## src/rtl/clock_div_pkg.sv

```systemverilog
// Shared definitions for the multi-channel clock divider.
// Holds the default counter width, the reset half-period, the half-period
// type, and the helper that sizes the channel-select field.
package clock_div_pkg;

  localparam int CW_DEFAULT       = 16;
  localparam int DEF_HALF_DEFAULT = 1;

  typedef logic [CW_DEFAULT-1:0] half_t;

  // A single-channel build still needs a 1-bit select port.
  function automatic int sel_width(input int ch);
    return (ch > 1) ? $clog2(ch) : 1;
  endfunction

endpackage

```

## src/rtl/clock_div_chan.sv

```systemverilog
// One divider channel: half-period counter, active and shadow half-period
// registers, the divided output, and an optional rising-edge tick.
// The tick flop exists only when CLKDIV_TICK_EN is defined; otherwise the
// tick output is tied low.
module clock_div_chan
  import clock_div_pkg::*;
#(
  parameter int CW       = CW_DEFAULT,
  parameter int DEF_HALF = DEF_HALF_DEFAULT
) (
  input  logic          clk,
  input  logic          reset,
  input  logic          en,
  input  logic          wr,
  input  logic [CW-1:0] wr_half,
  output logic          clk_out,
  output logic          tick
);

  localparam logic [CW-1:0] ONE   = CW'(1);
  localparam logic [CW-1:0] RST_H = CW'(DEF_HALF);

  logic [CW-1:0] cnt;
  logic [CW-1:0] half;
  logic [CW-1:0] shadow;
  logic          stopped;
  logic          boundary;
  logic          stopping;

  // Decode the channel condition: stopped, at a wrap point, or about to stop.
  always_comb begin
    stopped  = (half == '0);
    boundary = !stopped && (cnt == half - ONE);
    stopping = (shadow == '0);
  end

  // Shadow register takes every write, even while the channel is frozen.
  always_ff @(posedge clk) begin
    if (reset) begin
      shadow <= RST_H;
    end else if (wr) begin
      shadow <= wr_half;
    end
  end

  // Counter, active half-period and output; half only changes at a wrap
  // or while stopped, so no half-period is ever cut short.
  always_ff @(posedge clk) begin
    if (reset) begin
      cnt     <= '0;
      half    <= RST_H;
      clk_out <= 1'b0;
    end else if (en) begin
      if (stopped) begin
        half <= shadow;
        cnt  <= '0;
      end else if (boundary) begin
        half    <= shadow;
        cnt     <= '0;
        clk_out <= stopping ? 1'b0 : ~clk_out;
      end else begin
        cnt <= cnt + ONE;
      end
    end
  end

`ifdef CLKDIV_TICK_EN
  logic rise;
  logic tick_q;

  // A rise happens at a running wrap while the output is low.
  always_comb begin
    rise = en && boundary && !stopping && !clk_out;
  end

  // Register the rise so tick lines up with the cycle clk_out is high.
  always_ff @(posedge clk) begin
    if (reset) begin
      tick_q <= 1'b0;
    end else begin
      tick_q <= rise;
    end
  end

  assign tick = tick_q;
`else
  assign tick = 1'b0;
`endif

endmodule

```

## src/rtl/clock_div_multi.sv

```systemverilog
// Multi-channel programmable clock divider (top).
// Decodes cfg_sel into per-channel write strobes and fans out clk, reset
// and en to CH independent clock_div_chan instances. Select values at or
// above CH match no channel and are dropped.
// Optional feature macro: CLKDIV_TICK_EN (per-channel rising-edge tick).
module clock_div_multi
  import clock_div_pkg::*;
#(
  parameter  int CH       = 4,
  parameter  int CW       = CW_DEFAULT,
  parameter  int DEF_HALF = DEF_HALF_DEFAULT,
  localparam int SELW     = sel_width(CH)
) (
  input  logic            clk,
  input  logic            reset,
  input  logic            en,
  input  logic            cfg_we,
  input  logic [SELW-1:0] cfg_sel,
  input  logic [CW-1:0]   cfg_half,
  output logic [CH-1:0]   clk_out,
  output logic [CH-1:0]   tick
);

  for (genvar i = 0; i < CH; i++) begin : g_chan
    logic wr;

    assign wr = cfg_we && (cfg_sel == SELW'(i));

    clock_div_chan #(
      .CW       (CW),
      .DEF_HALF (DEF_HALF)
    ) u_chan (
      .clk     (clk),
      .reset   (reset),
      .en      (en),
      .wr      (wr),
      .wr_half (cfg_half),
      .clk_out (clk_out[i]),
      .tick    (tick[i])
    );
  end

endmodule
```

## config.mk

```make
export PLATFORM = ihp-sg13g2
export DESIGN_NAME = clock_div_multi
export DESIGN_NICKNAME = d
export VERILOG_FILES = /design/src/rtl/clock_div_pkg.sv /design/src/rtl/clock_div_chan.sv /design/src/rtl/clock_div_multi.sv
export SDC_FILE = /design/constraint.sdc
export NUM_CORES = 1
export LEC_CHECK = 0
export ABC_CLOCK_PERIOD_IN_PS = 2400
export BUFFER_PORTS_ARGS = -buffer_cell sg13g2_buf_2
export CAP_MARGIN = 0
export CORE_MARGIN = 20
export CORE_UTILIZATION = 55
export DETAILED_ROUTE_END_ITERATION = 7
export GPL_TIMING_DRIVEN = 0
export PLACE_DENSITY = 0.74
export RECOVER_POWER = 25
export SETUP_SLACK_MARGIN = 0.05
export SYNTH_ARGS = -nofsm -noshare
export SYNTH_HDL_FRONTEND = slang
export SYNTH_SLANG_ARGS = --single-unit
```

## constraint.sdc

```tcl
create_clock -name clk -period 2.4 [get_ports clk]
set_input_delay 0.48 -clock clk [delete_from_list [all_inputs] [get_ports clk]]
set_output_delay 0.48 -clock clk [all_outputs]
set_load 0.02 [all_outputs]
```

=== Word level (Yosys, flattened, before mapping) ===
Cells that the tools add are included.

* Add/subtract/negate cells: 8
* Equal/unequal tests: 7
* Muxes and demuxes: 20
* Bitwise gates (word level): 8
* Reductions and logical operators: 33

{| class="wikitable"
|+ Operators with widths
! operator !! count
|-
| 2-to-1 mux 16 bit || 16
|-
| logical NOT 16 bit || 8
|-
| adder 16 x 1 -> 16 bit (second input constant) || 4
|-
| equality test 16 bit || 4
|-
| subtractor 16 x 1 -> 16 bit (second input constant) || 4
|-
| AND reduction 3 bit || 4
|-
| logical AND 1 bit || 8
|-
| NOT 1 bit || 8
|-
| AND reduction 2 bit || 4
|-
| nonzero test 2 bit || 4
|-
| equality test 2 bit (second input constant) || 2
|-
| logical NOT 1 bit || 4
|-
| 2-to-1 mux 1 bit || 4
|-
| equality test 2 x 1 -> 1 bit (second input constant) || 1
|-
| logical NOT 2 bit || 1
|}

* Bits in registers: 196
* Input bits: 22
* Output and inout port bits: 8
* Word-level logic and storage cells: 92

=== Logic depth before layout (Yosys ltp) ===
Gate-level depths: netlist (run 1).

* Depth in word-level cells: 5
* Mapped depth: 14
* Gate-level depth less buffers: 8

=== By module ===
A second synthesis (run 1) with hierarchy kept.

* Cells, all modules: 1,486
* Area, all modules: 22,922.7 um^2

{| class="wikitable"
|+ By module, submodules not included
! module !! times used !! cells each !! area each (um^2) !! sequential area each (um^2)
|-
| clock_div_chan || 4 || 370 || 5,715.2 || 2,400.5
|-
| clock_div_multi || 1 || 6 || 61.7 || 0.0
|}

=== Worst setup path after synthesis (run 1) ===
No wires, ideal clock.

* Path type: input-to-reg
* Start point: input en
* End point: register g_chan[3].u_chan.cnt[15]
* Setup time: 121 ps
* Arrival time: 1,862 ps
* Required time: 2,279 ps
* Setup slack: 417 ps
* Stages: 11
* Path buffers: 3
* Cell sequence: buf_2 > and4_1 > buf_2 > nand4_1 > nor3_1 > and4_1 > buf_1 > and4_1 > nand2_1 > xor2_1 > nor2_1

{| class="wikitable"
|+ RTL lines
! what !! RTL line !! RTL
|-
| start: declaration || clock_div_multi.sv:16 || <nowiki>input logic en,</nowiki>
|-
| end signal: assignment || clock_div_chan.sv:62 || <nowiki>cnt <= cnt + ONE;</nowiki>
|-
| end: declaration || clock_div_chan.sv:23 || <nowiki>logic [CW-1:0] cnt;</nowiki>
|}

=== Final worst setup path (run 1) ===
* Start point: register g_chan[3].u_chan.half[0]
* End point: register g_chan[3].u_chan.half[7]

* Word-level cells in the longest chain between the ends: 5
* Elaborated cells between the ends (all ways): 8
* Classes of those cells: add/sub (1); eq/ne (1); mux (1); reduce/logical (5)

{| class="wikitable"
|+ RTL lines
! what !! RTL line !! RTL
|-
| start: declaration || clock_div_chan.sv:24 || <nowiki>logic [CW-1:0] half;</nowiki>
|-
| start signal: assignment || clock_div_chan.sv:55 || <nowiki>half <= shadow;</nowiki>
|-
| start signal: assignment || clock_div_chan.sv:58 || <nowiki>half <= shadow;</nowiki>
|-
| subtractor 16 x 1 -> 16 bit or logical NOT 16 bit (tied branches) || clock_div_chan.sv:33, clock_div_chan.sv:32 ||
|-
| equality test 16 bit or logical NOT 1 bit (tied branches) || clock_div_chan.sv:33 || <nowiki>boundary = !stopped && (cnt == half - ONE);</nowiki>
|-
| logical AND 1 bit || clock_div_chan.sv:33 ||
|-
| nonzero test 2 bit (no line) || - ||
|-
| AND reduction 2 bit (no line) || - ||
|}

Parallel ways exist; a longest one is shown, timed or not.
A chain may end at the register's enable or synchronous reset.

==> out/results.tsv, run 1 <==
stage	metric	value	unit
min_path	Hold Path End	g_chan[2].u_chan.half[15]	
critical_path	Crit Path Class	reg -> reg	
power_and_ir_drop	P_leak	849	nW
cts	H-tree depth	5	
die	Ports	30	
cts	cts bufs inserted	49	
timing	max-fanout violation count	1	
timing	RSZ-0062 raised after global routing	yes	
timing	Least-Margin Pin Slew	0.304	ns
timing	final hold vios	0	
cts	Root Buffer	buf_8	
cts	clock-pin slew on the worst setup and hold paths	0.03	ns
cts	clock latency on the worst-skew pair	0.37	ns
power_and_ir_drop	Int Power	6.88	mW
global_route	vias in the first global route	8853	
timing	max frequency	455	MHz
cts	CTS Buffer Depth	3	
yosys	register area share after synthesis	0.477	
final_layout	nets	1610	
power_and_ir_drop	Gate power share	0.096	
die	Tap Cells	0	
yosys	flops & latches, synth	196	
final_layout	fin area	23700	um2
global_route	grt Metal2 use	0.224	
yosys	Cells after Synth	1267	
timing	Post-Route Setup TNS	0	ns
route	Residual DRC	0	
global_route	GRT Overall Usage	0.0880	
placed_design	dpl hpwl	26800	um
yosys	Post-Syn Area	20100	um2
placed_design	PortBufs	22	
placed_design	pre-CTS WS	-0.461	ns
die	Die W	231	um
timing	Final Hold Slack	0.305	ns
placed_design	placed cell area	22000	um2
die	core area	35400	um2
cts	CTS tree	done	
die	Rows	49	
timing	Final setup viols	0	
critical_path	WP data required	2.64	ns
yosys	ranking of synthesized cells by area	dfrbpq_1, nand2_1, a21oi_1	
final_layout	Antenna diodes	0	
die	area of the die	53500	um2
yosys	post-synth top area share	0.477	
global_route	Remaining Overflow, GRT	0	
critical_path	CP Max Fanout	8	
global_route	Metal3 Use GR	0.135	
cts	hold buffers post-CTS	0	
critical_path	Reg2Reg Setup Slack	0.20	ns
timing	clk_skew	0.00709	ns
cts	Sink Count	196	
route	total number of vias	8903	
min_path	Worst Hold Class	reg -> reg	
power_and_ir_drop	Worst VDD drop	7.35	mV
global_route	global-route wire length before repair	56300	um
critical_path	r2r startpoint	g_chan[3].u_chan.half[0]	
critical_path	reg2reg end	g_chan[3].u_chan.half[7]	
route	total wire length	35300	um
global_route	Global Route Metal4 Usage	0.00341	
final_layout	area grow syn2layout	17.7	%
power_and_ir_drop	share of power burned in registers	0.548	
yosys	area leader, netlist	dfrbpq_1	
critical_path	worst path arrival time	2.44	ns
status	status	finished, violations left	
route	First-pass DRT Iterations	4	
timing	Final Critical Period	2.20	ns
power_and_ir_drop	Switch Pwr	1.48	mW
route	Initial DRC Count	409	
die	die height	231	um
route	post-route ant nets	0	
critical_path	Setup crit start kind	register	
timing	Final Cycle Share	0.916	
timing	relative slew slack	0.879	
yosys	synth warn	1	
global_route	GRT busiest layer	Metal2	
yosys	Yosys cell types	37	
status	failing checks	fanout limit	
power_and_ir_drop	switching part of the total	0.177	
timing	max-slew violations	0	
power_and_ir_drop	clock power share	0.356	
run	max cap viols	0	
die	Initial Util	0.569	
power_and_ir_drop	power per cell area	353	nW/um2
critical_path	R2R cell count	15	
placed_design	Final GP Congestion	0.497	
final_layout	share of layout cells above drive strength 1	0.0792	
min_path	worst hold path stage count	2	
global_route	largest net degree at the start of global routing	17	
route	Vias/cell	5.60	
timing	final worst slack	0.202	ns
min_path	HP Start	g_chan[2].u_chan.half[15]	
route	wire per inst	22.2	um
critical_path	CP Capture Type	register	
power_and_ir_drop	Tot Pwr	8.36	mW
yosys	syn_area_per_cell	15.9	um2
critical_path	critical path launch point	g_chan[3].u_chan.half[0]	
global_route	initial antenna violation count	0	
## cells by family (layout without fill, tap and decap cells)
logic type	count (synthesis)	after routing	synth area share
AO/OA/AOI/OAI	163	163	0.0794
AND/OR/NAND/NOR	617	617	0.274
other	2	200	0.000722
XOR/XNOR	110	110	0.0794
multiplexers	30	30	0.0281
buffers and inverters	149	274	0.0609
flip-flops	196	196	0.477
## cell usage after synthesis
library cell,number
mux4_1,1
tiehi,1
and2_1,28
dfrbpq_1,196
buf_4,6
nor2b_2,1
nand3_1,26
and3_2,1
and3_1,13
nor2_2,1
a21oi_1,104
tielo,1
xnor2_1,58
nor2_1,97
nand2b_1,45
buf_2,24
buf_1,78
or4_1,7
a21o_1,19
nand3b_1,23
or2_1,19
a22oi_1,10
nor2b_1,32
nor3_1,39
o21ai_1,24
nor4_2,9
inv_1,35
a221oi_1,6
or3_1,3
buf_8,5
xor2_1,52
buf_16,1
nand4_1,28
mux2_1,29
nor4_1,27
and4_1,12
nand2_1,206
## timing repair
action | CTS | global route
cloned | 0 | 0
setup buffers | 0 | 11
pin swaps | 0 | 7
setup endpoints to repair | 15 | 45
gates resized for setup | 3 | 8
## worst max-delay path: stages, from the launching register on
cell,delay [ns]
dfrbpq_1,0.17
buf_4,0.09
or4_1,0.20
buf_2,0.10
nor4_2,0.12
buf_2,0.11
buf_2,0.12
and4_1,0.18
nor3_2,0.04
or4_1,0.17
o21ai_1,0.10
buf_2,0.13
buf_4,0.11
buf_2,0.14
mux2_1,0.20
nor2b_1,0.09
## area by class of cell
class | instances | area, um2
Fill cell | 1767 | 11700
Sequential cell | 196 | 9600
Multi-Input combinational cell | 920 | 9300
Clock buffer | 49 | 1500
Tie cell | 200 | 1450
Buffer | 114 | 1030
Timing Repair Buffer | 72 | 568
Inverter | 35 | 196
Clock inverter | 4 | 21.8
## layer usage
layer / wire (um) / vias up
Metal4: 1210 / 2
Metal5: 24 / -
Metal2: 19300 / 3900
Metal3: 14800 / 178
Metal1: - / 4823
## how the worst max path moves through the flow
| stage | endpoint | slack, ns | cells after the start |
|---|---|---|---|
| global placement | g_chan[3].u_chan.cnt[12] | -0.01 | 12 |
| CTS | g_chan[3].u_chan.cnt[9] | 0.07 | 14 |
| floorplan | g_chan[3].u_chan.cnt[15] | 0.42 | 11 |
| detailed placement | g_chan[3].u_chan.half[7] | -0.46 | 13 |
| finish | g_chan[3].u_chan.half[7] | 0.20 | 15 |
| global route | g_chan[2].u_chan.cnt[11] | 0.04 | 17 |
## sequential cells by signal, summed over array words and instances (netlist names)
register / cells
g_chan.u_chan.clk_out: 4
g_chan.u_chan.cnt: 64
g_chan.u_chan.half: 64
g_chan.u_chan.shadow: 64
## stage by stage
stage,util,std cells
finish,0.669,1590
global placement,0.615,1487
CTS,0.666,1579
global route,0.669,1590
floorplan,-,1465
detailed placement,0.623,1526
## cells in the final DEF, fill, tap and decap left out
cell type / n
a21o_1: 19
a21oi_1: 104
a221oi_1: 6
a22oi_1: 10
and2_1: 28
and3_1: 13
and3_2: 1
and4_1: 12
buf_1: 125
buf_16: 17
buf_2: 49
buf_4: 6
buf_8: 38
dfrbpq_1: 196
inv_1: 38
inv_4: 1
mux2_1: 29
mux4_1: 1
nand2_1: 206
nand2b_1: 45
nand3_1: 26
nand3b_1: 23
nand4_1: 28
nor2_1: 97
nor2_2: 1
nor2b_1: 32
nor2b_2: 1
nor3_1: 37
nor3_2: 2
nor4_1: 26
nor4_2: 10
o21ai_1: 24
or2_1: 19
or3_1: 3
or4_1: 7
tiehi: 196
tielo: 4
xnor2_1: 58
xor2_1: 52
## power groups by stage
stage                     Combinational, mW  Clock, mW  Sequential (mW)
after floorplan                       0.595          0             4.60
final                                 0.803       2.98             4.58
after CTS                             0.795       3.01             4.58
after global placement                0.747          0             4.61
after global routing                  0.890       3.15             4.58
after detailed placement              0.788          0             4.62
Note: power is estimated with default switching activity, not from simulation.
==> inputs of run 2 (changes only) <==
- CORE_MARGIN: 20 -> not set
==> out/results.tsv, run 2 (same netlist as run 1, synthesis figures left out) <==
stage	metric	value	unit
final_layout	sequential cell area	9600	um2
global_route	vias in the first global route	8955	
timing	max frequency	457	MHz
timing	Final Hold Slack	0.310	ns
final_layout	Antenna diodes	0	
final_layout	fin area	23700	um2
timing	final worst slack	0.214	ns
power_and_ir_drop	Switch Pwr	1.48	mW
power_and_ir_drop	clock power share	0.356	
power_and_ir_drop	power per cell area	354	nW/um2
global_route	largest net degree at the start of global routing	17	
critical_path	Crit Path Class	reg -> reg	
timing	max-fanout violation count	1	
critical_path	reg2reg end	g_chan[3].u_chan.half[4]	
timing	clk_skew	0.00571	ns
cts	cts bufs inserted	49	
die	Die W	226	um
final_layout	nets	1605	
final_layout	Largest regs	g_chan.u_chan.cnt (64), g_chan.u_chan.half (64), g_chan.u_chan.shadow (64)	
power_and_ir_drop	Gate power share	0.097	
timing	RSZ-0062 raised after global routing	no	
route	post-route ant nets	0	
die	area of the die	51200	um2
cts	Sink Count	196	
route	total number of vias	8942	
power_and_ir_drop	Tot Pwr	8.36	mW
timing	Final setup viols	0	
route	total wire length	35600	um
route	Initial DRC Count	426	
cts	CTS tree	done	
final_layout	share of layout cells above drive strength 1	0.0795	
status	failing checks	fanout limit	
min_path	HP Start	g_chan[3].u_chan.shadow[6]	
route	wire length on Metal3	14700	um
placed_design	pre-CTS WS	-0.577	ns
placed_design	PortBufs	22	
route	Residual DRC	0	
status	status	finished, violations left	
power_and_ir_drop	share of power burned in registers	0.547	
final_layout	area grow syn2layout	17.6	%
global_route	global-route wire length before repair	57000	um
cts	CTS Buffer Depth	3	
timing	max-slew violations	0	
timing	Least-Margin Pin Slew	0.337	ns
power_and_ir_drop	P_leak	895	nW
final_layout	FILL cells	1793	
power_and_ir_drop	Worst VDD drop	13.8	mV
global_route	Remaining Overflow, GRT	0	
final_layout	non-filler instance count after layout	1585	
global_route	initial antenna violation count	0	
critical_path	worst path arrival time	2.44	ns
critical_path	WP data required	2.65	ns
final_layout	Layout Utilization	0.657	
route	Detail Route Metal4 WL	1550	um
route	Vias/cell	5.64	
cts	clock latency on the worst-skew pair	0.37	ns
final_layout	commonest non-fill, non-tap cells in the layout	nand2_1, dfrbpq_1, tiehi	
die	Initial Util	0.559	
final_layout	commonest non-fill, non-tap cell in the layout	nand2_1	
placed_design	dpl hpwl	27000	um
die	Rows	50	
power_and_ir_drop	switching part of the total	0.177	
timing	final hold vios	0	
timing	relative slew slack	0.865	
final_layout	multi-input gate area in the final layout	9300	um2
min_path	Worst Hold Class	reg -> reg	
critical_path	r2r startpoint	g_chan[3].u_chan.half[9]	
power_and_ir_drop	Int Power	6.88	mW
die	Ports	30	
route	wl on Metal2	19300	um
run	max cap viols	0	
critical_path	Setup crit start kind	register	
critical_path	CP Capture Type	register	
timing	Final Cycle Share	0.911	
route	First-pass DRT Iterations	4	
cts	clock-pin slew on the worst setup and hold paths	0.03	ns
die	die height	226	um
timing	Post-Route Setup TNS	0	ns
die	Tap Cells	0	
min_path	worst hold path stage count	2	
placed_design	placed cell area	22000	um2
critical_path	CP Max Fanout	8	
route	wire per inst	22.4	um
critical_path	R2R cell count	13	
global_route	GRT Overall Usage	0.0933	
placed_design	placed insts	1526	
cts	hold buffers post-CTS	0	
min_path	Hold Path End	g_chan[3].u_chan.shadow[6]	
timing	Final Critical Period	2.19	ns
cts	H-tree depth	5	
placed_design	Final GP Congestion	0.497	
critical_path	Reg2Reg Setup Slack	0.21	ns
die	core area	36000	um2
cts	Root Buffer	buf_8	
==> run 2: timing repair <==
item                                    CTS  global route
pin swaps                                 0             5
setup buffers                             0             6
endpoints found under the setup margin   15            43
gates resized for setup                   4             8
==> run 2: power by group through the flow <==
stage | Combinational [mW] | Sequential, mW | Clock, mW
after CTS | 0.798 | 4.58 | 3.01
after floorplan | 0.595 | 4.60 | 0
final | 0.807 | 4.58 | 2.98
after global placement | 0.743 | 4.61 | 0
after global routing | 0.892 | 4.58 | 3.15
after detailed placement | 0.791 | 4.62 | 0
==> run 2: how the worst max path moves through the flow <==
| stage | slack, ns | end | from | cells past startpoint |
|---|---|---|---|---|
| global route | 0.06 | g_chan[0].u_chan.half[6] | g_chan[0].u_chan.half[1] | 14 |
| floorplan | 0.42 | g_chan[3].u_chan.cnt[15] | en | 11 |
| finish | 0.21 | g_chan[3].u_chan.half[4] | g_chan[3].u_chan.half[9] | 13 |
| CTS | 0.08 | g_chan[3].u_chan.cnt[12] | g_chan[3].u_chan.half[0] | 16 |
| global placement | -0.01 | g_chan[3].u_chan.cnt[12] | en | 12 |
| detailed placement | -0.58 | g_chan[3].u_chan.half[10] | en | 13 |
==> run 2: layout make-up <==
type | instances | share of cell area
Multi-Input combinational cell | 920 | 0.393
Sequential cell | 196 | 0.406
Inverter | 35 | 0.00813
Clock inverter | 4 | 0.000921
Clock buffer | 49 | 0.0636
Timing Repair Buffer | 67 | 0.0227
Buffer | 114 | 0.0440
Tie cell | 200 | 0.0614
==> run 2: worst max-delay path: stages, from the launching register on <==
cell	delay, ns
dfrbpq_1	0.16
buf_2	0.10
or4_1	0.21
buf_1	0.11
a221oi_1	0.18
and3_1	0.16
nand4_1	0.15
or4_1	0.26
o21ai_1	0.11
buf_2	0.13
buf_4	0.11
buf_4	0.12
mux2_1	0.17
nor2b_1	0.08
==> run 2: metal layers <==
layer,track usage,share of wire,vias up
Metal1,-,-,4814
Metal2,0.239,0.54,3895
Metal3,0.141,0.41,231
Metal4,0.00436,0.044,2
Metal5,0,0.00034,-
==> inputs of run 3 (changes only) <==
- CORE_UTILIZATION: 55 -> 51
- PLACE_DENSITY: 0.74 -> 0.69
==> out/results.tsv, run 3 (same netlist as run 1, synthesis figures left out) <==
stage	metric	value	unit
status	status	finished, violations left	
status	failing checks	fanout limit	
die	Tap Cells	0	
cts	cts bufs inserted	49	
run	max cap viols	0	
critical_path	Reg2Reg Setup Slack	0.21	ns
route	Residual DRC	0	
route	wl on Metal2	19600	um
timing	Least-Margin Pin Slew	0.375	ns
cts	clock-pin slew on the worst setup and hold paths	0.03	ns
final_layout	Antenna diodes	0	
final_layout	share of layout cells above drive strength 1	0.0783	
final_layout	area grow syn2layout	17.4	%
die	Initial Util	0.516	
final_layout	nets	1603	
critical_path	Setup crit start kind	register	
route	total number of vias	8942	
power_and_ir_drop	power per cell area	355	nW/um2
route	Initial DRC Count	568	
placed_design	Final GP Congestion	0.486	
die	Die W	234	um
route	total wire length	35900	um
timing	Final Critical Period	2.19	ns
critical_path	worst path arrival time	2.44	ns
timing	Final Cycle Share	0.912	
placed_design	dpl hpwl	26900	um
timing	Final Hold Slack	0.310	ns
global_route	largest net degree at the start of global routing	17	
die	Rows	52	
cts	Root Buffer	buf_8	
timing	RSZ-0062 raised after global routing	no	
global_route	GRT Overall Usage	0.0894	
die	core area	39000	um2
global_route	Remaining Overflow, GRT	0	
critical_path	Crit Path Class	reg -> reg	
timing	Post-Route Setup TNS	0	ns
timing	final hold vios	0	
cts	Sink Count	196	
critical_path	CP Max Fanout	8	
route	Vias/cell	5.65	
cts	clock latency on the worst-skew pair	0.38	ns
timing	max-slew violations	0	
die	die height	234	um
cts	hold buffers post-CTS	0	
timing	clk_skew	0.0121	ns
power_and_ir_drop	Worst VDD drop	11.3	mV
placed_design	PortBufs	22	
route	post-route ant nets	0	
power_and_ir_drop	P_leak	1070	nW
die	Ports	30	
timing	final worst slack	0.210	ns
timing	relative slew slack	0.850	
final_layout	fin area	23600	um2
global_route	global-route wire length before repair	58100	um
placed_design	pre-CTS WS	-0.570	ns
final_layout	commonest non-fill, non-tap cell in the layout	nand2_1	
placed_design	placed cell area	22000	um2
final_layout	FILL cells	2081	
route	Detail Route Metal4 WL	1150	um
final_layout	sequential cell area	9600	um2
die	area of the die	54600	um2
cts	CTS Buffer Depth	3	
final_layout	commonest non-fill, non-tap cells in the layout	nand2_1, dfrbpq_1, tiehi	
timing	max frequency	457	MHz
timing	Final setup viols	0	
route	wire per inst	22.7	um
min_path	Worst Hold Class	reg -> reg	
global_route	initial antenna violation count	0	
final_layout	Largest regs	g_chan.u_chan.cnt (64), g_chan.u_chan.half (64), g_chan.u_chan.shadow (64)	
route	First-pass DRT Iterations	5	
final_layout	multi-input gate area in the final layout	9290	um2
cts	H-tree depth	5	
critical_path	CP Capture Type	register	
timing	max-fanout violation count	1	
cts	CTS tree	done	
route	wire length on Metal3	15100	um
global_route	vias in the first global route	9031	
critical_path	WP data required	2.65	ns
==> run 3: cell count changes in the layout (fill, tap and decap cells not counted) <==
cell / delta
buf_1: -1
buf_2: -1
nor4_1: +1
nor4_2: -1
==> run 3: worst paths after layout <==
| check | from | cells after the start | endpoint |
|---|---|---|---|
| worst min register to register | g_chan[2].u_chan.half[15] | 2 | g_chan[2].u_chan.half[15] |
| worst max-delay path | g_chan[2].u_chan.half[6] | 12 | g_chan[2].u_chan.cnt[11] |
| worst min-delay path | g_chan[2].u_chan.half[15] | 2 | g_chan[2].u_chan.half[15] |
| worst max register to register | g_chan[2].u_chan.half[6] | 12 | g_chan[2].u_chan.cnt[11] |
==> run 3: metrics by stage <==
step                power, mW  instances  utilization
floorplan                5.19       1465            -
global placement         5.36       1487        0.558
detailed placement       5.41       1526        0.566
CTS                      8.41       1579        0.605
global route             8.66       1583        0.606
finish                   8.39       1583        0.606
==> run 3: layout make-up <==
cell class | count | area share
clock inverters | 4 | 0.000922
repair buffers | 65 | 0.0220
inverters | 35 | 0.00814
tie cells | 200 | 0.0614
flip-flops and latches | 196 | 0.406
clock buffers | 49 | 0.0637
plain buffers | 114 | 0.0440
multi-input cells | 920 | 0.393
==> run 3: report_power, final <==
part / total, mW / internal, mW / switching (mW)
combinational: 0.808 / 0.371 / 0.436
sequential: 4.58 / 4.53 / 0.0487
clock: 3.00 / 1.98 / 1.02
total: 8.39 / 6.88 / 1.50
==> run 3: what timing repair did <==
item                       4_1_cts  5_1_grt
resized for setup                3        8
setup buffers                    0        4
pin swaps                        0        2
setup endpoints to repair       15       36
==> run 3: critical path, stage by stage (launching register included) <==
cell	delay [ns]
dfrbpq_1	0.22
nor4_2	0.30
nand4_1	0.35
and4_1	0.19
nor4_2	0.19
nor4_2	0.11
a21o_1	0.15
buf_8	0.09
or2_1	0.12
buf_8	0.09
buf_16	0.07
buf_2	0.11
nor2_1	0.07
==> run 3: per-layer routing <==
metal	vias to the layer above	track usage	part of all wire
Metal5	-	0	0
Metal3	200	0.135	0.42
Metal4	0	0.00104	0.032
Metal2	3932	0.232	0.55
Metal1	4810	-	-
